### src/rtl/uart_pkg.sv
// Shared definitions for the UART transmit path: feeder FSM states and default sizing.
// BAUD_DIV is the serializer divisor the default TIMEOUT is sized against.
package uart_pkg;

   typedef enum logic [1:0] {
      S_IDLE  = 2'd0,
      S_LOAD  = 2'd1,
      S_START = 2'd2,
      S_BUSY  = 2'd3
   } tx_state_t;

   localparam int BAUD_DIV    = 5207;
   localparam int DEF_DEPTH   = 16;
   localparam int DEF_TIMEOUT = 16383;

endpackage

### src/rtl/sync_fifo.sv
// Circular buffer with registered count/full/empty; writes to a full FIFO and pops of an empty one are ignored.
// rd_data shows the head entry combinationally; a simultaneous push and pop leaves count unchanged.
module sync_fifo #(
   parameter int DEPTH  = 16,
   parameter int ADDR_W = 4,
   parameter int W      = 8
) (
   input  logic              sysclk,
   input  logic              rst,
   input  logic              wr_en,
   input  logic [W-1:0]      wr_data,
   input  logic              rd_en,
   output logic [W-1:0]      rd_data,
   output logic [ADDR_W:0]   count,
   output logic              full,
   output logic              empty
);

   logic [W-1:0]      mem [DEPTH];
   logic [ADDR_W-1:0] wr_ptr;
   logic [ADDR_W-1:0] rd_ptr;
   logic              push;
   logic              pop;
   logic [ADDR_W:0]   count_nxt;

   assign push    = wr_en && !full;
   assign pop     = rd_en && !empty;
   assign rd_data = mem[rd_ptr];

   always_comb begin
      count_nxt = count;
      if (push && !pop)
         count_nxt = count + 1'b1;
      else if (pop && !push)
         count_nxt = count - 1'b1;
   end

   // Pointers are exactly ADDR_W bits, so wrap modulo DEPTH is free.
   always_ff @(posedge sysclk or posedge rst) begin
      if (rst) begin
         wr_ptr <= '0;
         rd_ptr <= '0;
         count  <= '0;
         full   <= 1'b0;
         empty  <= 1'b1;
      end else begin
         if (push)
            wr_ptr <= wr_ptr + 1'b1;
         if (pop)
            rd_ptr <= rd_ptr + 1'b1;
         count <= count_nxt;
         full  <= (count_nxt == (ADDR_W+1)'(DEPTH));
         empty <= (count_nxt == '0);
      end
   end

   always_ff @(posedge sysclk) begin
      if (push)
         mem[wr_ptr] <= wr_data;
   end

endmodule

### src/rtl/uart_tx_feeder.sv
// Buffers producer bytes and hands them one at a time to the UART serializer via tx_data/tx_start.
// First tx_start two cycles after a write into an idle feeder; the producer sees only `full`.
module uart_tx_feeder
   import uart_pkg::*;
#(
   parameter int DEPTH   = DEF_DEPTH,
   parameter int ADDR_W  = 4,
   parameter int TIMEOUT = DEF_TIMEOUT
) (
   input  logic              sysclk,
   input  logic              rst,
   input  logic [7:0]        wr_data,
   input  logic              wr_en,
   input  logic              clr_err,
   output logic              full,
   output logic              empty,
   output logic [ADDR_W:0]   count,
   output logic [7:0]        tx_data,
   output logic              tx_start,
   input  logic              tx_status,
   output logic              err_overflow,
   output logic              err_timeout
);

   localparam int TW = $clog2(TIMEOUT + 1);

   tx_state_t    state;
   tx_state_t    state_nxt;
   logic [TW-1:0] timer;
   logic [TW-1:0] timer_nxt;
   logic [7:0]   tx_data_nxt;
   logic         tx_start_nxt;
   logic         pop;
   logic         to_hit;
   logic [7:0]   rd_data;
   logic         st_meta;
   logic         st;

   // Status idles high, so the synchroniser resets to "ready".
   always_ff @(posedge sysclk or posedge rst) begin
      if (rst) begin
         st_meta <= 1'b1;
         st      <= 1'b1;
      end else begin
         st_meta <= tx_status;
         st      <= st_meta;
      end
   end

   sync_fifo #(
      .DEPTH  (DEPTH),
      .ADDR_W (ADDR_W),
      .W      (8)
   ) u_fifo (
      .sysclk  (sysclk),
      .rst     (rst),
      .wr_en   (wr_en),
      .wr_data (wr_data),
      .rd_en   (pop),
      .rd_data (rd_data),
      .count   (count),
      .full    (full),
      .empty   (empty)
   );

   always_comb begin
      state_nxt    = state;
      tx_data_nxt  = tx_data;
      tx_start_nxt = tx_start;
      timer_nxt    = timer;
      pop          = 1'b0;
      to_hit       = 1'b0;
      case (state)
         S_IDLE: begin
            if (!empty) begin
               tx_data_nxt = rd_data;
               state_nxt   = S_LOAD;
            end
         end
         S_LOAD: begin
            tx_start_nxt = 1'b1;
            timer_nxt    = '0;
            state_nxt    = S_START;
         end
         S_START: begin
            // The head entry stays in the FIFO until the serializer has it or we give up.
            if (!st) begin
               pop          = 1'b1;
               tx_start_nxt = 1'b0;
               state_nxt    = S_BUSY;
            end else if (timer == TW'(TIMEOUT - 1)) begin
               pop          = 1'b1;
               tx_start_nxt = 1'b0;
               to_hit       = 1'b1;
               state_nxt    = S_IDLE;
            end else begin
               timer_nxt = timer + 1'b1;
            end
         end
         S_BUSY: begin
            if (st)
               state_nxt = S_IDLE;
         end
         default: state_nxt = S_IDLE;
      endcase
   end

   always_ff @(posedge sysclk or posedge rst) begin
      if (rst) begin
         state    <= S_IDLE;
         tx_data  <= 8'h00;
         tx_start <= 1'b0;
         timer    <= '0;
      end else begin
         state    <= state_nxt;
         tx_data  <= tx_data_nxt;
         tx_start <= tx_start_nxt;
         timer    <= timer_nxt;
      end
   end

   // A new error in the same cycle as clr_err wins.
   always_ff @(posedge sysclk or posedge rst) begin
      if (rst) begin
         err_overflow <= 1'b0;
         err_timeout  <= 1'b0;
      end else begin
         if (wr_en && full)
            err_overflow <= 1'b1;
         else if (clr_err)
            err_overflow <= 1'b0;
         if (to_hit)
            err_timeout <= 1'b1;
         else if (clr_err)
            err_timeout <= 1'b0;
      end
   end

endmodule

### config.mk
export PLATFORM = ihp-sg13g2
export DESIGN_NAME = uart_tx_feeder
export DESIGN_NICKNAME = d
export VERILOG_FILES = /design/src/rtl/uart_pkg.sv /design/src/rtl/sync_fifo.sv /design/src/rtl/uart_tx_feeder.sv
export SDC_FILE = /design/constraint.sdc
export NUM_CORES = 1
export LEC_CHECK = 0
export BUFFER_PORTS_ARGS = -buffer_cell sg13g2_buf_2
export CORE_UTILIZATION = 62
export CTS_BUF_LIST = sg13g2_buf_4
export DETAILED_ROUTE_END_ITERATION = 8
export PLACE_DENSITY_LB_ADDON = 0.25
export SETUP_SLACK_MARGIN = 0.5
export SYNTH_ARGS = -nofsm -noshare
export SYNTH_HDL_FRONTEND = slang
export SYNTH_SLANG_ARGS = --single-unit
### constraint.sdc
create_clock -name sysclk -period 1.5 [get_ports sysclk]
set_input_delay 0.225 -clock sysclk [delete_from_list [all_inputs] [get_ports sysclk]]
set_output_delay 0.225 -clock sysclk [all_outputs]
set_load 0.02 [all_outputs]
==> results.md, run 1 <==
- The run finished, with violations left.
- The checks that failed: max-fanout violations.
- The worst slew margin relative to its limit is 0.8959.
- The critical path class is register to register.
- The net count of the finished layout is 889.
- In the global route stage, Metal4 resource usage came out at 0.0004968.
- Setup violations remaining at the end of the flow were counted as 0.
- sg13g2_dfrbpq_1 takes more of the synthesized area than any other cell.
- The TritonCTS clock tree is done.
- For this run, the number of Yosys warnings is 1.
- Summing over every cut layer, the via total after detailed routing is 5510.
- The core footprint is 23300 sq um.
- The share of synthesized area in the top cell type comes to 0.5699.
- The clock period minus final worst setup slack is 1.473 ns.
- sg13g2_dfrbpq_1 is the most common cell in the netlist.
- The max-slew violation total from the final report is 0.
- The number of DRC violations after detailed routing is 0.
- After legalization and detailed placement, the total HPWL measured 17520 microns.
- In this run the power density over the cells is 971.3 nW/um^2.
- The slew at the pin with the worst max-slew slack is 0.2609 ns.
- The clock drives 172 sinks.
- The data arrival time at the worst-slack endpoint is 1.75 ns.
- In this run the power spent charging and discharging nets is 4.094 mW.
- The most common flop cell mapped by yosys is sg13g2_dfrbpq_1.
- The post-detailed-routing wire length is 26750 microns.
- Adding up every negative setup slack in the final design gives 0 ns.
- The clock passes through at most 3 buffers.
- The average vias per placed instance is 6.219.
- The number of max-fanout violations in the final report is 1.
- In this run the number of H-tree levels came out at 5.
- The combined flip-flop and latch cell area is 8455 sq um.
- In the final layout, the multi-input gates occupy 5895 sq um.
- The Metal3 routing resource usage after global routing is 0.1460.
- The layer flagged by global routing as most heavily used is Metal2.
- STA classifies the critical path endpoint as a register.
- The worst clock skew on the final layout is 0.01596 ns.
- For this run, the total global-route usage over all layers was measured as 0.09904.
- The global-route wire length before repair is 40510 microns.
- The placer congestion estimate is 0.4512.
- Cell internal power was estimated by the tool at 13.81 mW.
- The largest net degree at the start of global routing is 17.
- The number of maximum-capacitance constraint violations is 0.
- The floorplan step defined a die boundary enclosing 35880 sq um.
- Setup repair after global routing could not meet its margin everywhere.
- The share of total power dissipated in sequential elements is 0.547.
- Sorting the synthesized cells by area gives the leading types as sg13g2_dfrbpq_1, sg13g2_mux2_1, sg13g2_mux4_1, sg13g2_buf_1, sg13g2_buf_2.
- The detailed router finished its first iteration with 303 violations.
- The die boundary height is 189.4 microns.
- For this run, global-route usage on Metal2 was measured as 0.2627.
- The fraction of final layout cells sized beyond drive strength 1 is 0.2370.
- The count of buffers inserted at the top-level ports is 30.
- The first detailed-routing pass took 4 iterations.
- The final-report hold violation count was 0.
- The initial antenna violation count was 0.
- IR analysis of the VDD net gives a maximum drop of 6.719 mV.
- The number of global-route vias before repair is 5655.
- The root buffer cell chosen for the clock tree is sg13g2_buf_4.
- In this run the worst path has a maximum fanout of 4.
- The fmax is 678.7 MHz.
- In this run the worst hold path is classified as input port to register.
- The antenna diode count is 0.
- At the end of the flow the core is filled with cells to 0.7912.
- The total overflow left after global routing is 0.
- In this run, distinct cell masters in the synthesized netlist total 39.
- For this configuration, the core starts out at a cell density of 0.6347.
- The average footprint of a synthesized cell is 24.89 sq um.
- The clock-pin slew on the worst setup and hold paths is 0.05 ns.
- The clock insertion delay at the later pin of the skew report is 0.40 ns.
- The die span in x is 189.4 microns.
- The mapped netlist covers 14790 sq um.
- The critical path launch point type is a register.
- The commonest cells after synthesis are sg13g2_dfrbpq_1, sg13g2_mux2_1, sg13g2_mux4_1.
- The final instance area is 18430 sq um.
- Relative to the synthesized area, the layout overhead comes to 24.67%.
- Of the total power, combinational logic draws 0.319.
- For this floorplan the total number of well-tap instances is 0.
- The number of buffers inserted during clock tree synthesis is 49.
- The share of the clock period used by the worst path is 0.9823.
- In this run the core area contains 40 standard-cell rows.
- In this run the static leakage power is 463.2 nW.
- For the worst setup path, the data required time is 1.77 ns.
- Fill cells in the final layout number 800.
- The instance count of the mapped netlist is 594.
- The share of total power consumed by net switching is 0.2287.
- The number of placed I/O pins is 31.
- Summing all placed instances gives a cell area of 16120 sq um.
- The number of routed nets with antenna violations is 0.
- The routed wire length per instance is 30.19 microns.
- The flop and latch count out of synthesis is 172.
- The register area share after synthesis is 0.5699.
- The share of total power in the clock network is 0.133.
power groups by stage:
| stage | Combinational [mW] | Clock, mW | Sequential [mW] |
|---|---|---|---|
| 2_1_floorplan | 4.01 | 0 | 9.46 |
| 3_3_place_gp | 4.46 | 0 | 9.76 |
| 3_5_place_dp | 4.56 | 0 | 9.84 |
| 4_1_cts | 5.31 | 2.40 | 9.79 |
| 5_1_grt | 6.05 | 2.62 | 9.95 |
| 6_report | 5.72 | 2.39 | 9.80 |
flip-flops by register name (all words and copies together) (netlist names), 2 cells and up:
signal         cells
u_fifo.mem       128
timer             14
tx_data            8
u_fifo.count       5
u_fifo.rd_ptr      4
u_fifo.wr_ptr      4
state              2
metrics by stage:
| step | hold slack, ns | worst slack, ns | cells | power (mW) |
|---|---|---|---|---|
| after global placement | 0.2153 | 0.01351 | 759 | 14.22 |
| after global routing | 0.01056 | -0.05932 | 886 | 18.62 |
| after floorplan | 0.1836 | 0.2918 | 721 | 13.47 |
| final | 0.05051 | 0.02654 | 886 | 17.90 |
| after detailed placement | 0.2149 | -0.06529 | 759 | 14.40 |
| after CTS | 0.007794 | 0.2173 | 864 | 17.50 |
cells by family (layout without fill, tap and decap cells):
family / count (synthesis) / in the layout / share of synthesized area
mux: 179 / 179 / 0.2737
flops: 172 / 172 / 0.5699
simple gates: 111 / 111 / 0.06933
buf+inv: 74 / 239 / 0.04197
compound gates: 41 / 41 / 0.02895
xor+xnor: 16 / 16 / 0.01571
other cells: 1 / 128 / 0.0004909
what timing repair did:
item	4_1_cts	5_1_grt
setup endpoints to repair	169	172
hold buffers	1	1
pin swaps	30	18
hold endpoints to repair	1	1
gates resized for setup	108	35
setup buffers	43	21
final timing paths:
check	to	slack, ns	cells past startpoint	startpoint
worst max register to register	u_fifo.empty$_DFF_PP1_	0.03	8	timer[7]$_DFFE_PP0P_
max in group asynchronous	u_fifo.count[4]$_DFF_PP0_	0.93	4	rst
worst max-delay path	u_fifo.empty$_DFF_PP1_	0.03	8	timer[7]$_DFFE_PP0P_
worst min-delay path	u_fifo.mem[4][6]$_DFFE_PP_	0.05	2	wr_data[6]
worst min register to register	st$_DFF_PP1_	0.22	0	st_meta$_DFF_PP1_
min in group asynchronous	st_meta$_DFF_PP1_	0.08	2	rst
placed cells by master, fill, tap and decap left out, types with 15 or more instances in the layout:
master           netlist  final
sg13g2_o21ai_1        15     15
sg13g2_buf_2          22     46
sg13g2_nor2_2          1     15
sg13g2_dfrbpq_1      172    156
sg13g2_buf_8           3     41
sg13g2_buf_4           2     52
sg13g2_tiehi           1    128
sg13g2_inv_1          11     21
sg13g2_dfrbpq_2        0     16
sg13g2_buf_1          36     67
sg13g2_mux2_1        139    139
sg13g2_mux4_1         40     40
per-layer routing:
layer	wire length, microns	vias to the layer above	share of wire
Metal2	14620	2561	0.55
Metal5	0	-	0
Metal3	11060	187	0.41
Metal4	1071	0	0.040
Metal1	-	2762	-
final cells by class:
type                            count  area share
Tie cell                          128     0.05040
Multi-Input combinational cell    347      0.3198
Clock inverter                     12    0.003544
Clock buffer                       49     0.03859
Inverter                           11    0.003642
Sequential cell                   172      0.4587
Timing Repair Buffer              167      0.1253
worst max-delay path, stage by stage (launching register included):
cell and delay, ns:
sg13g2_dfrbpq_2 0.20, sg13g2_nand4_1 0.22, sg13g2_nor3_2 0.23, sg13g2_buf_2 0.15
sg13g2_nand2_2 0.06, sg13g2_a221oi_1 0.16, sg13g2_buf_2 0.13, sg13g2_a221oi_1 0.07
sg13g2_a21o_1 0.12
(Power assumes the default switching activity.)
==> inputs of run 2 (changes only) <==
--- a/config.mk
+++ b/config.mk
@@ -6,6 +6,7 @@
 export NUM_CORES = 1
 export LEC_CHECK = 0
 export BUFFER_PORTS_ARGS = -buffer_cell sg13g2_buf_2
+export CORE_MARGIN = 20
 export CORE_UTILIZATION = 62
 export CTS_BUF_LIST = sg13g2_buf_4
 export DETAILED_ROUTE_END_ITERATION = 8
==> constraint.sdc (replaced) <==
create_clock -name sysclk -period 1.5 [get_ports sysclk]
set_input_delay 0.225 -clock sysclk [delete_from_list [all_inputs] [get_ports sysclk]]
set_output_delay 0.225 -clock sysclk [all_outputs]
set_load 0.01 [all_outputs]
==> results.md, run 2 (same netlist as run 1, synthesis figures left out) <==
- The run finished, with violations left.
- The checks that failed: max-fanout violations.
- The core footprint was 23300 sq um (unchanged).
- The final worst setup slack is 0.1490 ns (+0.1225 ns).
- The H-tree level count came to 5 (unchanged).
- The critical path class is register to register.
- The antenna diode count is 0 (unchanged).
- The routed wire length per instance came to 30.73 microns (+1.8%).
- The max-slew violation total from the final report is 0 (unchanged).
- The worst voltage drop across the vdd grid is 10.42 mV (+55%).
- The worst setup slack before clock tree synthesis was -0.01392 ns (+0.05137 ns).
- The register-to-register path setup slack is 0.15 ns (+0.12 ns).
- The worst flop-to-flop path startpoint is timer[9]$_DFFE_PP0P_.
- The clock-pin slew on the worst setup and hold paths is 0.04 ns (about the same).
- The average vias per placed instance is 6.229 (+0.16%).
- The layout overhead on the synthesized area is 24.47%.
- The min-delay analysis places its worst path in the category input port to register.
- The worst reg2reg path depth came to 9 (+1).
- The maximum clock insertion buffer count is 3 (unchanged).
- The initial core utilization is 0.6347 (unchanged).
- The aggregate global-route resource usage is 0.09240 (-0.006640).
- The count of buffers inserted at the top-level ports is 30 (unchanged).
- The net count of the finished layout is 907 (+2.0%).
- The fmax is 740.2 MHz (+9.1%).
- The largest net degree at the start of global routing is 17 (unchanged).
- Leaving out fill and tap cells, the most frequent cell in the layout is sg13g2_dfrbpq_1.
- The number of tap instances came to 0 (unchanged).
- In the final layout, the registers with the most flip-flops are u_fifo.mem x128, timer x14, tx_data x8.
- The number of placement rows is 40 (unchanged).
- The die span in x came to 194.4 microns (+2.6%).
- The TritonCTS clock tree is done.
- The launch point of the worst path is timer[9]$_DFFE_PP0P_.
- The CTS sink count came to 172 (unchanged).
- The flip-flop count of the largest register after layout is 128 (unchanged).
- The number of DRC violations after detailed routing is 0 (unchanged).
- The slew at the pin with the worst max-slew slack was 0.2516 ns (-0.009314 ns).
- Leaving out fill and tap cells, the most frequent cells in the layout are sg13g2_dfrbpq_1, sg13g2_mux2_1, sg13g2_tiehi.
- The longest individual stage delay on the worst path is 0.19 ns (-0.04 ns).
- The logic depth of the worst path, buffers included came to 9 (+1).
- The fraction of final layout cells sized beyond drive strength 1 was 0.2343 (-0.002766).
- The number of placed I/O pins is 31 (unchanged).
- The number of global-route vias before repair is 5798 (+2.5%).
- The total number of vias came to 5637 (+2.3%).
- The clock root buffer is sg13g2_buf_4.
- The number of routed nets with antenna violations was 0 (unchanged).
- The total cell area at the placement stage came to 16140 sq um (about the same).
- The data required time at the worst endpoint is 1.78 ns (about the same).
- The first-pass iteration count of the detailed router was 5 (+1).
- The final core area utilization is 0.7900 (-0.001246).
- The most repeated library cell on the critical path is sg13g2_buf_1.
- Setup repair after global routing could not meet its margin everywhere.
- The kind of cell with the highest combined delay along the critical path is simple AND/OR/NAND/NOR gates.
- The clock period minus final worst setup slack is 1.351 ns (-0.1225 ns).
- The total setup violations reported at the end of the flow is 0 (unchanged).
- The total global routing overflow is 0 (unchanged).
- The number of buffers inserted during clock tree synthesis is 49 (unchanged).
- The leakage power of the design is 469.0 nW (+1.2%).
- The maximum fanout encountered on the critical timing path is 3 (-1).
- The total power density per cell area is 966.4 nW/um^2 (-0.50%).
- The violation count after the first detailed-routing iteration is 414 (+37%).
- The number of max-fanout violations in the final report is 1 (unchanged).
- The detailed-placement wirelength estimate came to 17810 microns (+1.7%).
- The final-report hold violation count is 0 (unchanged).
- The clock insertion delay at the later pin of the skew report is 0.40 ns (about the same).
- The number of maximum-capacitance constraint violations is 0 (unchanged).
- The data arrival time at the worst-slack endpoint is 1.63 ns (-0.12 ns).
- The die boundary height is 194.4 microns (+2.6%).
- The placer congestion estimate is 0.5087 (+13%).
- The initial antenna violation count came to 0 (unchanged).
- The die outline area is 37800 sq um (+5.3%).
- The worst slew margin relative to its limit is 0.8997 (+0.003715).
- The share of the clock period used by the worst path is 0.9006 (-0.08166).
- The worst setup path is captured at a register.
- The critical path launch point type is a register.
- The final instance area came to 18400 sq um (-0.16%).
- The buffers plus inverters on the worst setup path came to 3 (+1).
- The top register by number of flip-flops is u_fifo.mem.
- The worst clock skew on the final layout came to 0.01224 ns (-0.003722 ns).
- The most critical setup path has its endpoint at u_fifo.count[4]$_DFF_PP0_.
- The terminus of the critical flop-to-flop path is u_fifo.count[4]$_DFF_PP0_.
- The cell type of the slowest stage on the worst timing path is sg13g2_dfrbpq_2.
- Traced cell by cell, the critical path runs through nand4_1 -> nor3_2 -> buf_2 -> buf_1 -> buf_1 -> a21o_1 -> nand2_2 -> mux2_1 -> xor2_1.
- The post-detailed-routing wire length came to 27810 microns (+4.0%).
- The global-route wire length before repair is 40860 microns (+0.87%).
==> run 2: worst reg2reg max path, stage by stage, from the launching register on <==
cell and delay, ns:
sg13g2_dfrbpq_2 0.19, sg13g2_nand4_1 0.17, sg13g2_nor3_2 0.17, sg13g2_buf_2 0.13
sg13g2_buf_1 0.07, sg13g2_buf_1 0.07, sg13g2_a21o_1 0.14, sg13g2_nand2_2 0.07
sg13g2_mux2_1 0.13, sg13g2_xor2_1 0.09
==> run 2: worst min path at each step <==
stage | startpoint | cells past startpoint | end
finish | wr_data[0] | 2 | u_fifo.mem[7][0]$_DFFE_PP_
CTS | clr_err | 4 | err_timeout$_DFFE_PP0P_
floorplan | st_meta$_DFF_PP1_ | 0 | st$_DFF_PP1_
global route | wr_data[0] | 2 | u_fifo.mem[3][0]$_DFFE_PP_
global placement | st_meta$_DFF_PP1_ | 0 | st$_DFF_PP1_
detailed placement | st_meta$_DFF_PP1_ | 0 | st$_DFF_PP1_
==> run 2: cell type report <==
| cell class | count | area [sq um] |
|---|---|---|
| inverter | 11 | 68.95 |
| sequential | 172 | 8462 |
| clock inverter | 13 | 70.76 |
| fill | 772 | 4893 |
| tie | 128 | 929.0 |
| timing repair buffer | 185 | 2292 |
| multi-input combinational | 347 | 5870 |
| clock buffer | 49 | 711.2 |
==> run 2: power by group <==
part	switching, mW	internal, mW
logic	2.09	3.55
clock network	1.15	1.22
registers	0.869	8.91
==> run 2: through the flow <==
| step | TNS (ns) | hold slack (ns) | instances | total power [mW] |
|---|---|---|---|---|
| 2_1_floorplan | 0 | 0.1836 | 721 | 13.40 |
| 6_report | 0 | 0.05069 | 905 | 17.79 |
| 4_1_cts | 0 | 0.01298 | 880 | 17.35 |
| 3_5_place_dp | -0.03261 | 0.1842 | 748 | 14.48 |
| 5_1_grt | 0 | 0.01991 | 905 | 18.46 |
| 3_3_place_gp | 0 | 0.1863 | 748 | 14.27 |
==> run 2: per-layer routing <==
metal | wire (microns) | global-route usage
Metal2 | 15480 | 0.2471
Metal3 | 10920 | 0.1327
Metal4 | 1414 | 0.003733
Metal5 | 0 | 0
==> run 2: timing repair <==
item                                    CTS  global route
hold buffers                              1             0
pin swaps                                33            28
resized for setup                        67            41
endpoints found under the setup margin  168           171
setup buffers                            69            25
endpoints found under the hold margin     1             0
cloned                                    0             0
==> inputs of run 3 (changes only) <==
--- a/config.mk
+++ b/config.mk
@@ -7,7 +7,7 @@
 export LEC_CHECK = 0
 export BUFFER_PORTS_ARGS = -buffer_cell sg13g2_buf_2
 export CORE_MARGIN = 20
-export CORE_UTILIZATION = 62
+export CORE_UTILIZATION = 56
 export CTS_BUF_LIST = sg13g2_buf_4
 export DETAILED_ROUTE_END_ITERATION = 8
 export PLACE_DENSITY_LB_ADDON = 0.25
==> constraint.sdc (replaced) <==
create_clock -name sysclk -period 1.1 [get_ports sysclk]
set_input_delay 0.165 -clock sysclk [delete_from_list [all_inputs] [get_ports sysclk]]
set_output_delay 0.165 -clock sysclk [all_outputs]
set_load 0.01 [all_outputs]
==> results.md, run 3 (same netlist as run 1, synthesis figures left out) <==
- The top cell types in the final layout, fill and taps aside, are sg13g2_dfrbpq_1, sg13g2_mux2_1, sg13g2_tiehi.
- The worst clock skew on the final layout is 0.01091 ns (-0.001329 ns).
- The worst slew margin relative to its limit came to 0.9099 (+0.01025).
- The die outline area was 41000 sq um (+8.5%).
- The number of placement rows was 42 (+5.0%).
- The clock period minus final worst setup slack came to 1.349 ns (-0.001829 ns).
- Setup repair after global routing could not meet its margin everywhere.
- The placer congestion estimate came to 0.5158 (+1.4%).
- The share of the clock period used by the worst path was 1.226 (+0.3258).
- The antenna diode count is 0 (unchanged).
- In the final layout, the registers with the most flip-flops are u_fifo.mem x128, timer x14, tx_data x8.
- The H-tree level count is 5 (unchanged).
- The area growth from synthesis to layout is 28.53%.
- The endpoint type of the worst setup path is a register.
- The TritonCTS clock tree is done.
- The slew at the pin with the worst max-slew slack came to 0.2259 ns (-0.02570 ns).
- The first-pass iteration count of the detailed router is 4 (-1).
- The number of fill cells is 994 (+29%).
- The worst setup slack before clock tree synthesis is -0.1965 ns (-0.1825 ns).
- The portion of total power attributed to combinational logic is 0.333 (+0.016).
- The maximum fanout encountered on the critical timing path is 4 (+1).
- The number of maximum-capacitance constraint violations is 0 (unchanged).
- The buffers plus inverters on the worst setup path is 1 (-2).
- The critical path goes through nand4_1 -> nor3_2 -> a21oi_2 -> buf_1 -> o21ai_1 -> nand3_1 -> a21o_1.
- The detailed-placement wirelength estimate was 19310 microns (+8.4%).
- The fmax is 741.2 MHz (+0.14%).
- The core footprint was 25760 sq um (+11%).
- The Metal2 routing resource usage after global routing is 0.2299 (-0.01717).
- The worst min-delay path class is input port to register.
- The checks that failed: max-fanout violations, negative setup slack.
- The leakage power of the design is 584.6 nW (+25%).
- STA classifies the critical path startpoint as a register.
- The flip-flop count of the largest register after layout came to 128 (unchanged).
- The max-slew violation total from the final report is 0 (unchanged).
- The cell type of the slowest stage on the worst timing path is sg13g2_nor3_2.
- The total cell area at the placement stage came to 17020 sq um (+5.5%).
- The maximum clock insertion buffer count was 3 (unchanged).
- The CTS sink count is 172 (unchanged).
- The kind of cell adding the most delay to the critical path is simple AND/OR/NAND/NOR gates.
- The data required time at the worst endpoint came to 1.39 ns (-0.39 ns).
- The worst voltage drop across the vdd grid was 11.68 mV (+12%).
- The post-detailed-routing wire length is 27090 microns (-2.6%).
- The top register by number of flip-flops is u_fifo.mem.
- The number of max-fanout violations in the final report was 1 (unchanged).
- The non-filler instance count after layout is 939 (+3.8%).
- The count of buffers inserted at the top-level ports is 30 (unchanged).
- The global-route wire length before repair is 41880 microns (+2.5%).
- The data arrival time at the worst-slack endpoint is 1.64 ns (about the same).
- The share of total power consumed by net switching is 0.2261 (-0.005103).
- The longest individual stage delay on the worst path is 0.22 ns (+0.03 ns).
- By startpoint and endpoint, the worst setup path is classified as register to register.
- The global-route Metal4 utilization came to 0.002360 (-0.001373).
- The final worst setup slack is -0.2491 ns (-0.3982 ns).
- The average vias per placed instance was 5.915 (-5.0%).
- The most common cell after layout, fill and taps aside is sg13g2_dfrbpq_1.
- The routed wire length per instance is 28.84 microns (-6.1%).
- The final-report hold violation count is 0 (unchanged).
- The cell-internal power was 19.07 mW (+39%).
- The number of buffers inserted during clock tree synthesis was 49 (unchanged).
- The number of routed nets with antenna violations is 0 (unchanged).
- The setup TNS is -3.704 ns (-3.704 ns).
- The share of total power in the clock network was 0.131 (-0.002).
- The total setup violations reported at the end of the flow is 46 (+46).
- The part of the power in registers is 0.536 (-0.014).
- The Metal3 routing resource usage after global routing is 0.1297 (-0.002913).
- The violation count after the first detailed-routing iteration is 330 (-20%).
- The largest net degree at the start of global routing is 17 (unchanged).
- The combined flip-flop and latch cell area is 8470 sq um (about the same).
- The die boundary height came to 202.5 microns (+4.1%).
- The number of global-route vias before repair is 5933 (+2.3%).
- The number of placed I/O pins is 31 (unchanged).
- The initial core utilization was 0.5740 (-0.06062).
- The global-route layer with the greatest usage is Metal2.
- The total design power was 24.64 mW (+39%).
- The aggregate global-route resource usage is 0.08763 (-0.004772).
- The final core area utilization is 0.7378 (-0.05214).
- The fraction of final layout cells sized beyond drive strength 1 was 0.2481 (+0.01388).
- The number of tap instances came to 0 (unchanged).
- The clock insertion delay at the later pin of the skew report is 0.40 ns (about the same).
- The clock root buffer is sg13g2_buf_4.
- The total power density per cell area is 1296 nW/um^2 (+34%).
- The initial antenna violation count is 0 (unchanged).
- The number of DRC violations after detailed routing was 0 (unchanged).
- The net count of the finished layout is 941 (+3.7%).
- The clock-pin slew on the worst setup and hold paths came to 0.05 ns (about the same).
- The number of placed cells counting well taps is 827 (+11%).
- The die span in x is 202.5 microns (+4.1%).
- The run finished, with violations left.
- The total global routing overflow is 0 (unchanged).
- The final instance area was 19000 sq um (+3.3%).
- The worst hold margin came to 0.02211 ns (-0.02858 ns).
- The total number of vias is 5554 (-1.5%).
- The switching power is 5.571 mW (+35%).
- The area occupied by multi-input gates is 5922 sq um (+0.90%).
[run 3: cell count changes in the layout (fill, tap and decap cells not counted), sizes merged]
cell / previous run / this run
buf: 233 / 260
dlygate4sd3: 1 / 8
[run 3: what timing repair did]
item / in CTS / in global routing
endpoints found under the hold margin: 10 / 3
setup buffers: 32 / 10
pin swaps: 22 / 17
hold buffers: 6 / 2
gates resized for setup: 72 / 29
gates cloned: 0 / 0
setup endpoints to repair: 187 / 187
[run 3: worst paths after layout]
kind                                      start  slack (ns)  depth (start not counted)                    endpoint
max                        timer[6]$_DFFE_PP0P_       -0.25                          7      u_fifo.empty$_DFF_PP1_
min in group asynchronous                   rst        0.12                          3        state[0]$_DFFE_PP0P_
min reg2reg                   st_meta$_DFF_PP1_        0.19                          0                st$_DFF_PP1_
max in group asynchronous                   rst        0.67                          3      tx_data[2]$_DFFE_PP0P_
min                                  wr_data[2]        0.02                          2  u_fifo.mem[2][2]$_DFFE_PP_
max reg2reg                timer[6]$_DFFE_PP0P_       -0.25                          7      u_fifo.empty$_DFF_PP1_
[run 3: final cells by class]
cell class              count  share of cell area
flip-flops and latches    172              0.4457
tie cells                 128             0.04888
clock inverters            13            0.003724
clock buffers              49             0.03743
multi-input cells         347              0.3116
inverters                  11            0.003628
repair buffers            219              0.1490
[run 3: power groups by stage]
stage / registers (mW) / logic [mW] / clock network [mW]
after floorplan: 12.8 / 5.55 / 0
after detailed placement: 13.3 / 7.06 / 0
final: 13.2 / 8.20 / 3.23
after global routing: 13.4 / 8.67 / 3.52
after CTS: 13.2 / 7.95 / 3.25
after global placement: 13.1 / 6.88 / 0
[run 3: metal layers]
layer / up-vias / routed length [microns] / share of wire
Metal1: 2868 / - / -
Metal2: 2581 / 15530 / 0.57
Metal3: 105 / 10950 / 0.40
Metal4: 0 / 605 / 0.022
Metal5: - / 0 / 0
